This design was run with a modified .lib file in place of the original IHP SG13G2 PDK's. Gate delays, capacitances and power were changed (see the excerpt below), so these are not the results of the original IHP SG13G2. The PDK's .lef, .gds and wire RC files are unchanged.

### config.mk
export PLATFORM = ihp-sg13g2
export DESIGN_NAME = serial_parallel_rx
export DESIGN_NICKNAME = d
export VERILOG_FILES = /design/src/rtl/serial_parallel_rx.sv
export SDC_FILE = /design/constraint.sdc
export NUM_CORES = 1
export LEC_CHECK = 0
export BUFFER_PORTS_ARGS = -buffer_cell sg13g2_buf_1
export CAP_MARGIN = 20
export CELL_PAD_IN_SITES_DETAIL_PLACEMENT = 0
export CELL_PAD_IN_SITES_GLOBAL_PLACEMENT = 1
export CORE_MARGIN = 20
export CORE_UTILIZATION = 43
export CTS_CLUSTER_SIZE = 8
export DETAILED_ROUTE_END_ITERATION = 8
export LIB_FILES = /design/modified/sg13g2_stdcell_typ_1p20V_25C.lib
export PLACE_DENSITY = 0.82
export SLEW_MARGIN = 40
export SYNTH_ARGS = -nofsm -noshare
export SYNTH_HDL_FRONTEND = slang
export SYNTH_SLANG_ARGS = --single-unit
### constraint.sdc
create_clock -name clk -period 1.7 [get_ports clk]
set_clock_uncertainty 0.15 [all_clocks]
set_input_delay 0.255 -clock clk [delete_from_list [all_inputs] [get_ports clk]]
set_output_delay 0.255 -clock clk [all_outputs]
set_load 0.1 [all_outputs]
### src/rtl/serial_parallel_rx.sv
// serial_parallel_rx
// ------------------
// Deserializer for the stream produced by an upstream parallel-to-serial
// converter. A frame is W bits sent LSB first. Only bits qualified by sen
// are taken. start marks the qualified bit as bit 0 of a new word. The
// completed word appears on pout on the edge that samples the last bit,
// with no extra pipeline stage.
//
// Ports
//   clk       in   clock; all state changes on posedge
//   clear     in   synchronous active-high reset; overrides every other input
//   sin       in   serial data bit
//   sen       in   serial bit valid (sin and start are ignored when low)
//   start     in   frame marker; the current sin is bit 0 of a new word
//   pout      out  [W-1:0] last completed word, registered
//   valid     out  one-cycle pulse when pout takes a new word
//   busy      out  high while a frame is partly received
//   frame_err out  one-cycle pulse when a new start cuts off a partial frame
//   wcount    out  [3:0] number of completed words, modulo 16
module serial_parallel_rx #(
   parameter int W = 6
) (
   input  logic         clk,
   input  logic         clear,
   input  logic         sin,
   input  logic         sen,
   input  logic         start,
   output logic [W-1:0] pout,
   output logic         valid,
   output logic         busy,
   output logic         frame_err,
   output logic [3:0]   wcount
);

   localparam int CW = $clog2(W + 1);

   typedef enum logic {
      IDLE  = 1'b0,
      SHIFT = 1'b1
   } state_t;

   state_t         r_state;
   state_t         w_next;
   logic [CW-1:0]  r_cnt;
   logic [W-1:0]   r_shift;
   logic [W-1:0]   r_pout;
   logic           r_valid;
   logic           r_ferr;
   logic [3:0]     r_wcount;

   // control decodes from the output process
   logic           w_load;   // take sin as bit 0 of a new frame
   logic           w_shift;  // take sin as a middle bit
   logic           w_done;   // take sin as the last bit and publish the word
   logic           w_abort;  // new start while a frame was in progress
   logic           w_last;

   assign w_last = (r_cnt == CW'(W - 1));

   // ---- state register ----
   always_ff @(posedge clk) begin
      if (clear) r_state <= IDLE;
      else       r_state <= w_next;
   end

   // ---- next-state logic ----
   always_comb begin
      w_next = r_state;
      case (r_state)
         IDLE: begin
            if (sen && start) w_next = SHIFT;
         end
         SHIFT: begin
            // start wins over completion, so a restart keeps us in SHIFT
            if (sen && !start && w_last) w_next = IDLE;
         end
         default: w_next = IDLE;
      endcase
   end

   // ---- output / control decode ----
   always_comb begin
      busy    = (r_state == SHIFT);
      w_load  = 1'b0;
      w_shift = 1'b0;
      w_done  = 1'b0;
      w_abort = 1'b0;
      case (r_state)
         IDLE: begin
            // stray qualified bits without start are dropped
            w_load = sen && start;
         end
         SHIFT: begin
            if (sen) begin
               if (start) begin
                  w_load  = 1'b1;
                  w_abort = 1'b1;
               end else if (w_last) begin
                  w_done  = 1'b1;
               end else begin
                  w_shift = 1'b1;
               end
            end
         end
         default: ;
      endcase
   end

   // ---- datapath ----
   // Bits enter at the top and move right, so after W bits the first one
   // received sits at position 0. A freshly loaded bit 0 is placed at the top
   // and walks down with each following bit.
   always_ff @(posedge clk) begin
      if (clear) begin
         r_cnt    <= '0;
         r_shift  <= '0;
         r_pout   <= '0;
         r_valid  <= 1'b0;
         r_ferr   <= 1'b0;
         r_wcount <= '0;
      end else begin
         r_valid <= w_done;
         r_ferr  <= w_abort;
         if (w_load) begin
            r_shift <= {sin, {(W-1){1'b0}}};
            r_cnt   <= CW'(1);
         end else if (w_shift) begin
            r_shift <= {sin, r_shift[W-1:1]};
            r_cnt   <= r_cnt + CW'(1);
         end else if (w_done) begin
            r_pout   <= {sin, r_shift[W-1:1]};
            r_shift  <= '0;
            r_cnt    <= '0;
            r_wcount <= r_wcount + 4'd1;
         end
      end
   end

   assign pout      = r_pout;
   assign valid     = r_valid;
   assign frame_err = r_ferr;
   assign wcount    = r_wcount;

endmodule

### ihp-sg13g2_excerpts/config.mk
# Some lines of ihp-sg13g2/config.mk
# A value set with ?= is a default, which the design's own settings replace.
export DONT_USE_CELLS += \
sg13g2_lgcp_1 \
sg13g2_sighold \
sg13g2_slgcp_1 \
sg13g2_dfrbp_2
export IO_PLACER_V ?= Metal2
export IO_PLACER_H ?= Metal3
export CORE_MARGIN ?= 17.5
export PLACE_DENSITY ?= 0.65
export MIN_ROUTING_LAYER    ?= Metal2
export MAX_ROUTING_LAYER    ?= Metal5
### ihp-sg13g2_excerpts/tech.lef
# Some lines of ihp-sg13g2/lef/sg13g2_tech.lef
LAYER Metal2
  TYPE ROUTING ;
  DIRECTION VERTICAL ;
  PITCH 0.48 ;
  WIDTH 0.20 ;
END Metal2
LAYER Metal3
  TYPE ROUTING ;
  DIRECTION HORIZONTAL ;
  PITCH 0.42 ;
  WIDTH 0.20 ;
END Metal3
LAYER Metal4
  TYPE ROUTING ;
  DIRECTION VERTICAL ;
  PITCH 0.48 ;
  WIDTH 0.20 ;
END Metal4
LAYER Metal5
  TYPE ROUTING ;
  DIRECTION HORIZONTAL ;
  PITCH 0.42 ;
  WIDTH 0.20 ;
END Metal5
# Some lines of ihp-sg13g2/lef/sg13g2_stdcell.lef
SITE CoreSite
  CLASS CORE ;
  SIZE 0.48 BY 3.78 ;
END CoreSite
### ihp-sg13g2_excerpts/setRC.tcl
# Some lines of ihp-sg13g2/setRC.tcl
# kohm/um and pF/um, for estimates until the routed wires are extracted.
set_layer_rc -layer Metal2 -resistance 2.53519E-03 -capacitance 1.69121E-04
set_layer_rc -layer Metal3 -resistance 1.54329E-03 -capacitance 1.82832E-04
set_layer_rc -layer Metal4 -resistance 6.31424E-04 -capacitance 1.66454E-04
set_layer_rc -layer Metal5 -resistance 6.84051E-04 -capacitance 8.57431E-05
set_wire_rc -signal -resistance 2.07259E-03 -capacitance 1.73072E-04
set_wire_rc -clock -resistance 2.48603E-03 -capacitance 1.44812E-04
### ihp-sg13g2_excerpts/modified/cells.lib
/* modified .lib: these are not the original PDK's values */
/* An excerpt, not the whole library; the values are the modified ones that the flow read. Cells:
   for some kinds of gate, the type with the most instances after synthesis (run 1). It also covers
   part of the worst setup path after synthesis (run 1). Some of that path's arcs have their delay
   table, with only the index points near the path's slews and loads. Further tables are examples,
   with their first few index points only. Other cells, attributes and tables are omitted. */
/* /design/modified/sg13g2_stdcell_typ_1p20V_25C.lib (modified) */
library (sg13g2_stdcell_typ_1p20V_25C) {
  delay_model : table_lookup;
  capacitive_load_unit (1,pf);
  leakage_power_unit : "1pW";
  time_unit : "1ns";
  voltage_unit : "1V";
  input_threshold_pct_fall : 50;
  input_threshold_pct_rise : 50;
  nom_voltage : 1.2;
  output_threshold_pct_fall : 50;
  output_threshold_pct_rise : 50;
  slew_lower_threshold_pct_fall : 20;
  slew_lower_threshold_pct_rise : 20;
  slew_upper_threshold_pct_fall : 80;
  slew_upper_threshold_pct_rise : 80;
  power_lut_template (POWER_7x7ds1) {
    variable_1 : input_transition_time;
    variable_2 : total_output_net_capacitance;
  }
  lu_table_template (TIMING_DELAY_7x7ds1) {
    variable_1 : input_net_transition;
    variable_2 : total_output_net_capacitance;
  }
  power_lut_template (passive_POWER_7x1ds1) {
    variable_1 : input_transition_time;
  }
  cell (sg13g2_a21oi_1) {
    area : 9.072;
    cell_leakage_power : 107.608;
    pin (Y) {
      direction : "output";
      function : "!((A1*A2)+B1)";
      timing () {
        related_pin : "A2";
        timing_sense : negative_unate;
        timing_type : combinational;
        cell_rise (TIMING_DELAY_7x7ds1) {
          index_1 ("0.0966, 0.174");
          index_2 ("0.001, 0.0234");
          values ( \
            "0.107231, 0.283332", \
            "0.129175, 0.319244" \
          );
        }
      }
      internal_power () {
        related_pin : "B1";
        rise_power (POWER_7x7ds1) {
          index_1 ("0.0186, 0.0966, 0.174");
          index_2 ("0.001, 0.0234");
          values ( \
            "0.00368198, 0.00441662", \
            "0.00358439, 0.00400802", \
            "0.00383723, 0.00388233" \
          );
        }
      }
    }
    pin (A1) {
      direction : "input";
      capacitance : 0.00319476;
    }
    pin (A2) {
      direction : "input";
      capacitance : 0.00323246;
    }
    pin (B1) {
      direction : "input";
      capacitance : 0.00305099;
    }
  }
  cell (sg13g2_and3_1) {
    area : 12.7008;
    cell_leakage_power : 261.058;
    pin (X) {
      direction : "output";
      function : "(A*B*C)";
      timing () {
        related_pin : "A";
        timing_sense : positive_unate;
        timing_type : combinational;
        cell_rise (TIMING_DELAY_7x7ds1) {
          index_1 ("0.0186, 0.0966");
          index_2 ("0.001, 0.0234, 0.039");
          values ( \
            "0.127659, 0.235021, 0.297449", \
            "0.172814, 0.280902, 0.343738" \
          );
        }
      }
    }
    pin (A) {
      direction : "input";
      capacitance : 0.00263715;
    }
    pin (B) {
      direction : "input";
      capacitance : 0.00261499;
    }
    pin (C) {
      direction : "input";
      capacitance : 0.00262338;
    }
  }
  cell (sg13g2_buf_4) {
    area : 14.5152;
    cell_leakage_power : 357.595;
    pin (X) {
      direction : "output";
      function : "A";
      timing () {
        related_pin : "A";
        timing_sense : positive_unate;
        timing_type : combinational;
        cell_fall (TIMING_DELAY_7x7ds1) {
          index_1 ("0.0966, 0.174, 0.3294");
          index_2 ("0.001, 0.0936");
          values ( \
            "0.0988466, 0.163404", \
            "0.12328, 0.189903", \
            "0.158048, 0.229466" \
          );
        }
      }
    }
    pin (A) {
      direction : "input";
      capacitance : 0.00366513;
    }
  }
  cell (sg13g2_dfrbpq_1) {
    area : 48.9888;
    cell_leakage_power : 638.145;
    pin (Q) {
      direction : "output";
      function : "IQ";
      timing () {
        related_pin : "CLK";
        timing_sense : non_unate;
        timing_type : rising_edge;
        cell_rise (TIMING_DELAY_7x7ds1) {
          index_1 ("0.0186, 0.0966");
          index_2 ("0.108, 0.18");
          values ( \
            "0.647923, 0.930755", \
            "0.701859, 0.984871" \
          );
        }
      }
    }
    pin (CLK) {
      direction : "input";
      capacitance : 0.00252041;
      internal_power () {
        rise_power (passive_POWER_7x1ds1) {
          index_1 ("0.0186, 0.0966, 0.174");
          values ( \
            "0.0130352, 0.0125794, 0.0126105" \
          );
        }
      }
    }
    pin (D) {
      direction : "input";
      capacitance : 0.00129185;
    }
    pin (RESET_B) {
      direction : "input";
      capacitance : 0.00462886;
    }
    ff (IQ,IQN) {
      clear : "RESET_B'";
      clocked_on : "CLK";
      next_state : "D";
    }
  }
  cell (sg13g2_inv_1) {
    area : 5.4432;
    cell_leakage_power : 107.735;
    pin (Y) {
      direction : "output";
      function : "!(A)";
      timing () {
        related_pin : "A";
        timing_sense : negative_unate;
        timing_type : combinational;
        cell_rise (TIMING_DELAY_7x7ds1) {
          index_1 ("0.0186, 0.0966");
          index_2 ("0.001, 0.0234, 0.039");
          values ( \
            "0.0316696, 0.130741, 0.197331", \
            "0.0613434, 0.196164, 0.265407" \
          );
        }
      }
    }
    pin (A) {
      direction : "input";
      capacitance : 0.00266673;
    }
  }
  cell (sg13g2_nand2_1) {
    area : 7.2576;
    cell_leakage_power : 129.993;
    pin (Y) {
      direction : "output";
      function : "!(A*B)";
      internal_power () {
        related_pin : "B";
        rise_power (POWER_7x7ds1) {
          index_1 ("0.0186, 0.0966, 0.174");
          index_2 ("0.001, 0.0234, 0.039");
          values ( \
            "0.00247441, 0.00266157, 0.00263026", \
            "0.0022809, 0.00248889, 0.00249548", \
            "0.00242848, 0.00241066, 0.00245773" \
          );
        }
      }
    }
    pin (A) {
      direction : "input";
      capacitance : 0.00204901;
    }
    pin (B) {
      direction : "input";
      capacitance : 0.00211447;
    }
  }
  cell (sg13g2_nand3_1) {
    area : 9.072;
    pin (Y) {
      direction : "output";
      function : "!(A*B*C)";
      timing () {
        related_pin : "C";
        timing_sense : negative_unate;
        timing_type : combinational;
        cell_fall (TIMING_DELAY_7x7ds1) {
          index_1 ("0.174, 0.3294");
          index_2 ("0.001, 0.0234");
          values ( \
            "0.126859, 0.317732", \
            "0.156526, 0.375195" \
          );
        }
      }
    }
    pin (A) {
      direction : "input";
      capacitance : 0.00204464;
    }
    pin (B) {
      direction : "input";
      capacitance : 0.00213674;
    }
    pin (C) {
      direction : "input";
      capacitance : 0.00211521;
    }
  }
  cell (sg13g2_nand3b_1) {
    area : 12.7008;
    pin (Y) {
      direction : "output";
      function : "!(!A_N*B*C)";
      timing () {
        related_pin : "C";
        timing_sense : negative_unate;
        timing_type : combinational;
        cell_fall (TIMING_DELAY_7x7ds1) {
          index_1 ("0.6408, 1.263");
          index_2 ("0.001, 0.0234, 0.039");
          values ( \
            "0.198181, 0.473015, 0.615861", \
            "0.24653, 0.620191, 0.792279" \
          );
        }
      }
    }
    pin (A_N) {
      direction : "input";
      capacitance : 0.00157802;
    }
    pin (B) {
      direction : "input";
      capacitance : 0.00211089;
    }
    pin (C) {
      direction : "input";
      capacitance : 0.00212279;
    }
  }
  cell (sg13g2_nor2_1) {
    area : 7.2576;
    cell_leakage_power : 69.6557;
    pin (Y) {
      direction : "output";
      function : "!(A+B)";
    }
    pin (A) {
      direction : "input";
      capacitance : 0.00237173;
    }
    pin (B) {
      direction : "input";
      capacitance : 0.00227687;
    }
  }
  cell (sg13g2_nor4_2) {
    area : 21.7728;
    pin (Y) {
      direction : "output";
      function : "!(A+B+C+D)";
      timing () {
        related_pin : "C";
        timing_sense : negative_unate;
        timing_type : combinational;
        cell_rise (TIMING_DELAY_7x7ds1) {
          index_1 ("0.0186, 0.0966");
          index_2 ("0.001, 0.0468, 0.078");
          values ( \
            "0.111617, 0.447137, 0.672157", \
            "0.140501, 0.479007, 0.704707" \
          );
        }
      }
    }
    pin (A) {
      direction : "input";
      capacitance : 0.00449193;
    }
    pin (B) {
      direction : "input";
      capacitance : 0.00445938;
    }
    pin (C) {
      direction : "input";
      capacitance : 0.00442421;
    }
    pin (D) {
      direction : "input";
      capacitance : 0.0043165;
    }
  }
  cell (sg13g2_o21ai_1) {
    area : 9.072;
    cell_leakage_power : 170.964;
    pin (Y) {
      direction : "output";
      function : "!((A1+A2)*B1)";
      timing () {
        related_pin : "A1";
        timing_sense : negative_unate;
        timing_type : combinational;
        cell_rise (TIMING_DELAY_7x7ds1) {
          index_1 ("0.0186, 0.0966");
          index_2 ("0.001, 0.0234");
          values ( \
            "0.0989254, 0.330968", \
            "0.141115, 0.378927" \
          );
        }
      }
    }
    pin (A1) {
      direction : "input";
      capacitance : 0.00340527;
    }
    pin (A2) {
      direction : "input";
      capacitance : 0.00337401;
    }
    pin (B1) {
      direction : "input";
      capacitance : 0.00324173;
    }
  }
  cell (sg13g2_or4_1) {
    area : 14.5152;
    cell_leakage_power : 134.038;
    pin (X) {
      direction : "output";
      function : "(A+B+C+D)";
      timing () {
        related_pin : "A";
        timing_sense : positive_unate;
        timing_type : combinational;
        cell_rise (TIMING_DELAY_7x7ds1) {
          index_1 ("0.0186, 0.0966");
          index_2 ("0.001, 0.0234");
          values ( \
            "0.095921, 0.194811", \
            "0.157095, 0.255768" \
          );
        }
      }
    }
    pin (A) {
      direction : "input";
      capacitance : 0.00191501;
    }
    pin (B) {
      direction : "input";
      capacitance : 0.00184789;
    }
    pin (C) {
      direction : "input";
      capacitance : 0.00182365;
    }
    pin (D) {
      direction : "input";
      capacitance : 0.00176289;
    }
  }
  cell (sg13g2_tiehi) {
    area : 7.2576;
    cell_leakage_power : 108.003;
    pin (L_HI) {
      direction : "output";
      function : "1";
    }
  }
  cell (sg13g2_xnor2_1) {
    area : 14.5152;
    cell_leakage_power : 169.447;
    pin (Y) {
      direction : "output";
      function : "!(A^B)";
      timing () {
        related_pin : "A";
        timing_sense : non_unate;
        timing_type : combinational;
        cell_rise (TIMING_DELAY_7x7ds1) {
          index_1 ("0.0186, 0.0966, 0.174");
          index_2 ("0.001, 0.0234, 0.039");
          values ( \
            "0.0864898, 0.2964, 0.439392", \
            "0.130281, 0.347547, 0.491118", \
            "0.157485, 0.391724, 0.536534" \
          );
        }
      }
    }
    pin (A) {
      direction : "input";
      capacitance : 0.00483474;
    }
    pin (B) {
      direction : "input";
      capacitance : 0.00437595;
    }
  }
}
The following results are with the modified .lib, not the original.
* Use of the excerpt's cells after synthesis (run 1)
** Cells by type
- dfrbpq_1 :: count 21, area of all instances 1028.8 µm²
- nand2_1 :: count 14, area of all instances 101.6 µm²
- a21oi_1 :: count 11, area of all instances 99.8 µm²
- nor2_1 :: count 10, area of all instances 72.6 µm²
- o21ai_1 :: count 5, area of all instances 45.4 µm²
- inv_1 :: count 5, area of all instances 27.2 µm²
- nand3b_1 :: count 4, area of all instances 50.8 µm²
- xnor2_1 :: count 3, area of all instances 43.5 µm²
- buf_4 :: count 2, area of all instances 29.0 µm²
- nor4_2 :: count 1, area of all instances 21.8 µm²
- or4_1 :: count 1, area of all instances 14.5 µm²
- and3_1 :: count 1, area of all instances 12.7 µm²
- nand3_1 :: count 1, area of all instances 9.1 µm²
- tiehi :: count 1, area of all instances 7.3 µm²
- types not in the excerpt (10) :: count 15, area of all instances 161.3 µm²
- total :: count 95, area of all instances 1725.3 µm²

* Worst setup path after synthesis (run 1), arc by arc
No wires, ideal clock.
** Launch
- Path kind :: register to register
- Launch clock arrival :: 0.0000 ns
** Arcs
- dfrbpq_1 :: timing arc CLK->Q, edge in and out rise->rise, input transition 0.0000 ns, fanout 6, load capacitance 0.1148 pF, arc delay 0.6619 ns
- nand3b_1 :: timing arc C->Y, edge in and out rise->fall, input transition 0.6670 ns, fanout 1, load capacitance 0.0035 pF, arc delay 0.2315 ns
- buf_4 :: timing arc A->X, edge in and out fall->fall, input transition 0.1514 ns, fanout 4, load capacitance 0.0191 pF, arc delay 0.1291 ns
- nor4_2 :: timing arc C->Y, edge in and out fall->rise, input transition 0.0342 ns, fanout 3, load capacitance 0.0096 pF, arc delay 0.1806 ns
- nand3_1 :: timing arc C->Y, edge in and out rise->fall, input transition 0.1814 ns, fanout 1, load capacitance 0.0032 pF, arc delay 0.1470 ns
- a21oi_1 :: timing arc A2->Y, edge in and out fall->rise, input transition 0.1638 ns, fanout 1, load capacitance 0.0013 pF, arc delay 0.1287 ns
** End of the path
- Arrival :: 1.4788 ns
- Required time :: 1.3633 ns
- Slack :: -0.1155 ns

The following results are with the modified .lib, not the original.
==> results of run 1 <==
## power breakdown
group	switching [mW]	total (mW)	internal, mW
logic	0.0242	0.0354	0.0112
clock network	0.102	0.197	0.0940
registers	0.00242	0.793	0.790
## worst max-delay path by stage
stage                     slack, ps  depth (start not counted)         end
after floorplan                  40                          4   wcount[3]
after global placement          180                          7  r_shift[1]
after detailed placement        120                          7  r_shift[1]
after CTS                       160                          6  r_shift[1]
after global routing             70                          6  r_shift[2]
final                           210                          6  r_shift[1]
## repair_timing
item,in CTS,in global routing
setup buffers,0,1
hold endpoints to repair,0,0
endpoints found under the setup margin,0,1
## worst max-delay path: stages, from the launching register on
cell      delay, ps
dfrbpq_2        320
nand3b_1        180
buf_1           150
buf_1           120
nor2b_1         180
a22oi_1         130
nor2_1           80
## state kept, by name, summed over array words and instances, names as in the netlist
| register | flops |
|---|---|
| valid | 1 |
| r_cnt | 3 |
| busy | 1 |
| pout | 6 |
| r_shift | 5 |
| frame_err | 1 |
| wcount | 4 |
## final cells by class
type | instances | share of cell area, %
Clock buffer | 5 | 2.23
Clock inverter | 3 | 0.802
Inverter | 5 | 1.34
Multi-Input combinational cell | 63 | 29.2
Sequential cell | 21 | 50.7
Tie cell | 21 | 7.49
Timing Repair Buffer | 23 | 8.20
## stage by stage
stage / total power, mW / hold WS, ps
2_1_floorplan: 0.833 / 178
3_3_place_gp: 0.841 / 249
3_5_place_dp: 0.841 / 256
4_1_cts: 1.03 / 138
5_1_grt: 1.05 / 144
6_report: 1.02 / 131
## per-layer routing
layer	vias up	GRT usage [%]	part of all wire (%)
Metal2	298	10.0	54
Metal4	0	0	0.077
Metal3	2	5.80	46
Metal1	402	-	-
Metal5	-	0	0
## cells in the mapped netlist
cell / n
or2_2: 1
nand3_1: 1
a21o_1: 1
inv_1: 5
a21oi_1: 11
nand2b_1: 1
or4_1: 1
o21ai_1: 5
nor2_1: 10
nand2_1: 14
dfrbpq_1: 21
buf_4: 2
and2_1: 1
buf_8: 1
nand3b_1: 4
buf_1: 2
nor3_1: 2
xnor2_1: 3
nor2_2: 1
tiehi: 1
and3_1: 1
nor4_2: 1
nor2b_1: 1
a22oi_1: 4
## cell families after synthesis
kind of cell              count (synthesis)
AOI/OAI and AO/OA                        21
xor gates and xnor gates                  3
DFF                                      21
other                                     1
buffers and inverters                    10
and+or+nand+nor                          39
==> out/results.ini, run 1 <==
[status]
outcome = finished, final reports clean

[logic_synthesis]
yosysTopAreaCell = dfrbpq_1
synth-simple-area-share_pct = 20.3
synth_area_leaders = dfrbpq_1, nand2_1, a21oi_1
synth-xor-area-share_pct = 2.52
synth_top_area_share_pct = 59.6
avgSynthCellArea_um2 = 18.2
ys_types = 24
synthMuxAreaShare_pct = 0
synth.cell_area_um2 = 1730
synthCells = 95
synth_comb_area_leader = simple AND/OR/NAND/NOR gates
synth_compound_gate_area_share_pct = 11.7
yosys_warnings = 1
synth-seq-area-share_pct = 59.6
ys_seq_elements = 21

[clocking]
cts.sink_count = 21
htree_num_levels = 2
cts_resized = 0
numCtsBuffers = 5
clock_latency_ps = 190
clk_pin_slew_ps = 70
hold_buffers = 0
cts-root-buf = buf_2
cts_buffer_depth = 2
cts_tree = done

[place]
post-place-ws_ps = 123
port_buffers = 17
dp_hpwl_um = 2090
dp.cells = 132
dpl_cell_area_um2 = 1970
gp_congestion = 0.497

[routing]
dr.pass1.iters = 4
drt-metal2-wl_um = 1410
wl_metal4_um = 2
route.metal3.wl_um = 1190
wire_per_inst_um = 18.4
drt_wl_total_um = 2600
post-route-drc-count = 0
drtAntennaViolNets = 0
dr_total_vias = 702
vias_per_cell = 4.98
drtIter0Drc = 32

[global_routing]
overflow = 0
grt_max_degree = 9
grt.total_usage_pct = 3.82
grt_antenna_before_repair = 0
first_global_vias = 769
grt_pass1_wl_um = 4440

[cells_and_area]
final_cell_mix = buf_1, tiehi, dfrbpq_1, nand2_1, a21oi_1
fin_util_pct = 53.5
regArea_um2 = 1030
syn2layout_area_growth_pct = 18.0
drive_gt1_share_pct = 7.09
antenna-diode-count = 0
nets = 145
fin_cells = 141
fillerInstances = 214
final_common_cell = buf_1
multi_input_comb_area_um2 = 595
fin_area_um2 = 2040

[run]
max_cap_viol_count = 0

[setup_path]
reg2reg_depth = 6
regToRegStartpoint = busy
r2r-end = r_shift[1]
path_class = reg2reg
reg2reg_slack_ps = 210
cp.arrival_ps = 1350
crit_path_end_kind = register
crit_required_ps = 1560
start_kind = register
cp_max_fo = 6
crit_path_start = busy

[timing]
finalCriticalPeriod_ps = 1490
finalHoldViolations = 0
setup_ws_ps = 212
setup_viol = 0
period_share_pct = 87.6
fmax_mhz = 672
worst_pin_slew_ps = 420
rsz0062_at_grt = false
drv_fanout = 0
slew_headroom_pct = 83.2
maxSlewViolCount = 0
fin_tns_setup_ps = 0

[floorplan]
ioPinCount = 18
core.rowCount = 16
fp.dieW_um = 103
die-area_um2 = 10700
taps = 0
die_y_um = 103
start_util_pct = 45.4
core_um2 = 3800

[min_path]
worstHoldPathType = in2reg
hold_path_end = busy
min_path_cells = 2
min-delay-start = clear

[power_and_ir_drop]
p_leak_nw = 202
pwr_density_cell_nw_per_um2 = 503
vdd_drop_max_uv = 2260

No activity file was read; power rests on OpenSTA's default activity.
==> inputs of run 2 (changes only) <==
--- a/config.mk
+++ b/config.mk
@@ -15,6 +15,7 @@
 export DETAILED_ROUTE_END_ITERATION = 8
 export LIB_FILES = /design/modified/sg13g2_stdcell_typ_1p20V_25C.lib
 export PLACE_DENSITY = 0.82
+export REMOVE_ABC_BUFFERS = 1
 export SLEW_MARGIN = 40
 export SYNTH_ARGS = -nofsm -noshare
 export SYNTH_HDL_FRONTEND = slang
The following results are with the modified .lib, not the original.
==> run 2 against run 1 <==
  * First-iteration DRC count rose by 81%
  * Fmax fell by 5.0%
  * Clock power barely moved
  * Final cell count fell by 0.71%
  * Setup slack got worse by 79 ps
  * Worst hold slack got worse by 35 ps
  * Critical path depth fell by 2
  * Critical endpoint is now wcount[2]
==> out/results.ini, run 2 (synthesized netlist as in run 1, its figures left out) <==
[status]
outcome = finished, final reports clean

[timing]
slew_headroom_pct = 83.4
rsz0062_at_grt = false
worst_pin_slew_ps = 417
finalCriticalPeriod_ps = 1570
drv_fanout = 0
fmax_mhz = 638
maxSlewViolCount = 0
whs_ps = 96.5
period_share_pct = 92.2
setup_viol = 0
finalHoldViolations = 0
setup_ws_ps = 133

[setup_path]
regToRegStartpoint = busy
crit_required_ps = 1570
crit_buf_inv = 0
reg2reg_slack_ps = 130
cp_max_fo = 7
crit_path_start = busy
cp.depth = 4
path_class = reg2reg
cp.arrival_ps = 1430
slowest_delay_ps = 350
slowest_stage = dfrbpq_1
r2r-end = wcount[2]
path_delay_family = simple AND/OR/NAND/NOR gates
crit_end = wcount[2]
start_kind = register
crit_path_end_kind = register
reg2reg_depth = 4
path_cells = nand3b_1 -> nor4_2 -> xnor2_1 -> nor2_1

[cells_and_area]
antenna-diode-count = 0
drive_gt1_share_pct = 5.71
fin_cells = 140
final_cell_mix = buf_1, dfrbpq_1, tiehi, nand2_1, a21oi_1
nets = 144
syn2layout_area_growth_pct = 17.4
multi_input_comb_area_um2 = 595
regArea_um2 = 1030
largest_reg_flops = 6
fin_area_um2 = 2020
fillerInstances = 228
final_common_cell = buf_1

[clocking]
numCtsBuffers = 5
cts_setup_buffers = 0
cts_buffer_depth = 2
cts_resized = 0
cts_tree = done
htree_num_levels = 2
clk_pin_slew_ps = 60
cts-root-buf = buf_2
hold_buffers = 0
cts.sink_count = 21
clock_latency_ps = 190

[global_routing]
grt.total_usage_pct = 3.65
grt_use_metal2_pct = 9.62
metal3_usage_pct = 5.53
first_global_vias = 742
overflow = 0
grt_busiest_layer = Metal2
grt_antenna_before_repair = 0
grt_pass1_wl_um = 4220
metal4_usage_pct = 0
grt_max_degree = 9

[floorplan]
taps = 0
core_um2 = 3800
die-area_um2 = 10700
start_util_pct = 45.4
fp.dieW_um = 103
ioPinCount = 18
die_y_um = 103
core.rowCount = 16

[routing]
post-route-drc-count = 0
dr_total_vias = 690
vias_per_cell = 4.93
drt_wl_total_um = 2520
drtAntennaViolNets = 0
drtIter0Drc = 58
dr.pass1.iters = 4
wire_per_inst_um = 18.0

[power_and_ir_drop]
vdd_drop_max_uv = 2580
pwr_density_cell_nw_per_um2 = 504
p_leak_nw = 200
power_mw = 1.02

[place]
port_buffers = 17
dpl_cell_area_um2 = 1960
post-place-ws_ps = 136
dp_hpwl_um = 2040
dp.cells = 132
gp_congestion = 0.485

[run]
max_cap_viol_count = 0

[min_path]
worstHoldPathType = in2reg

-- run 2: layout make-up --
cell class	instances	area share (%)
clock inverter	3	0.806
timing repair buffer	22	7.89
tie	21	7.53
inverter	5	1.34
sequential	21	50.8
multi-input combinational	63	29.4
clock buffer	5	2.24
-- run 2: how the worst min path moves through the flow --
stage	start	cells after the start	end	slack, ps
finish	clear	2	wcount[1]	100
global route	clear	2	wcount[1]	90
CTS	clear	2	wcount[1]	100
detailed placement	pout[0]	2	pout[0]	260
global placement	pout[2]	2	pout[2]	250
floorplan	clear	1	busy	180
-- run 2: layer usage --
layer   wire length [um]  up-vias
Metal1                 -      398
Metal3              1060        9
Metal4                36        0
Metal2              1420      283
Metal5                 0        -
-- run 2: stage by stage --
| stage | util [%] | TNS [ps] |
|---|---|---|
| final | 53.2 | 0 |
| after global routing | 53.2 | 0 |
| after CTS | 53.2 | 0 |
| after detailed placement | 51.6 | 0 |
| after global placement | 51.6 | 0 |
| after floorplan | - | -7480 |
-- run 2: where the power goes --
part | internal (mW) | switching [mW]
registers | 0.790 | 0.00245
logic | 0.0109 | 0.0237
clock network | 0.0940 | 0.0995
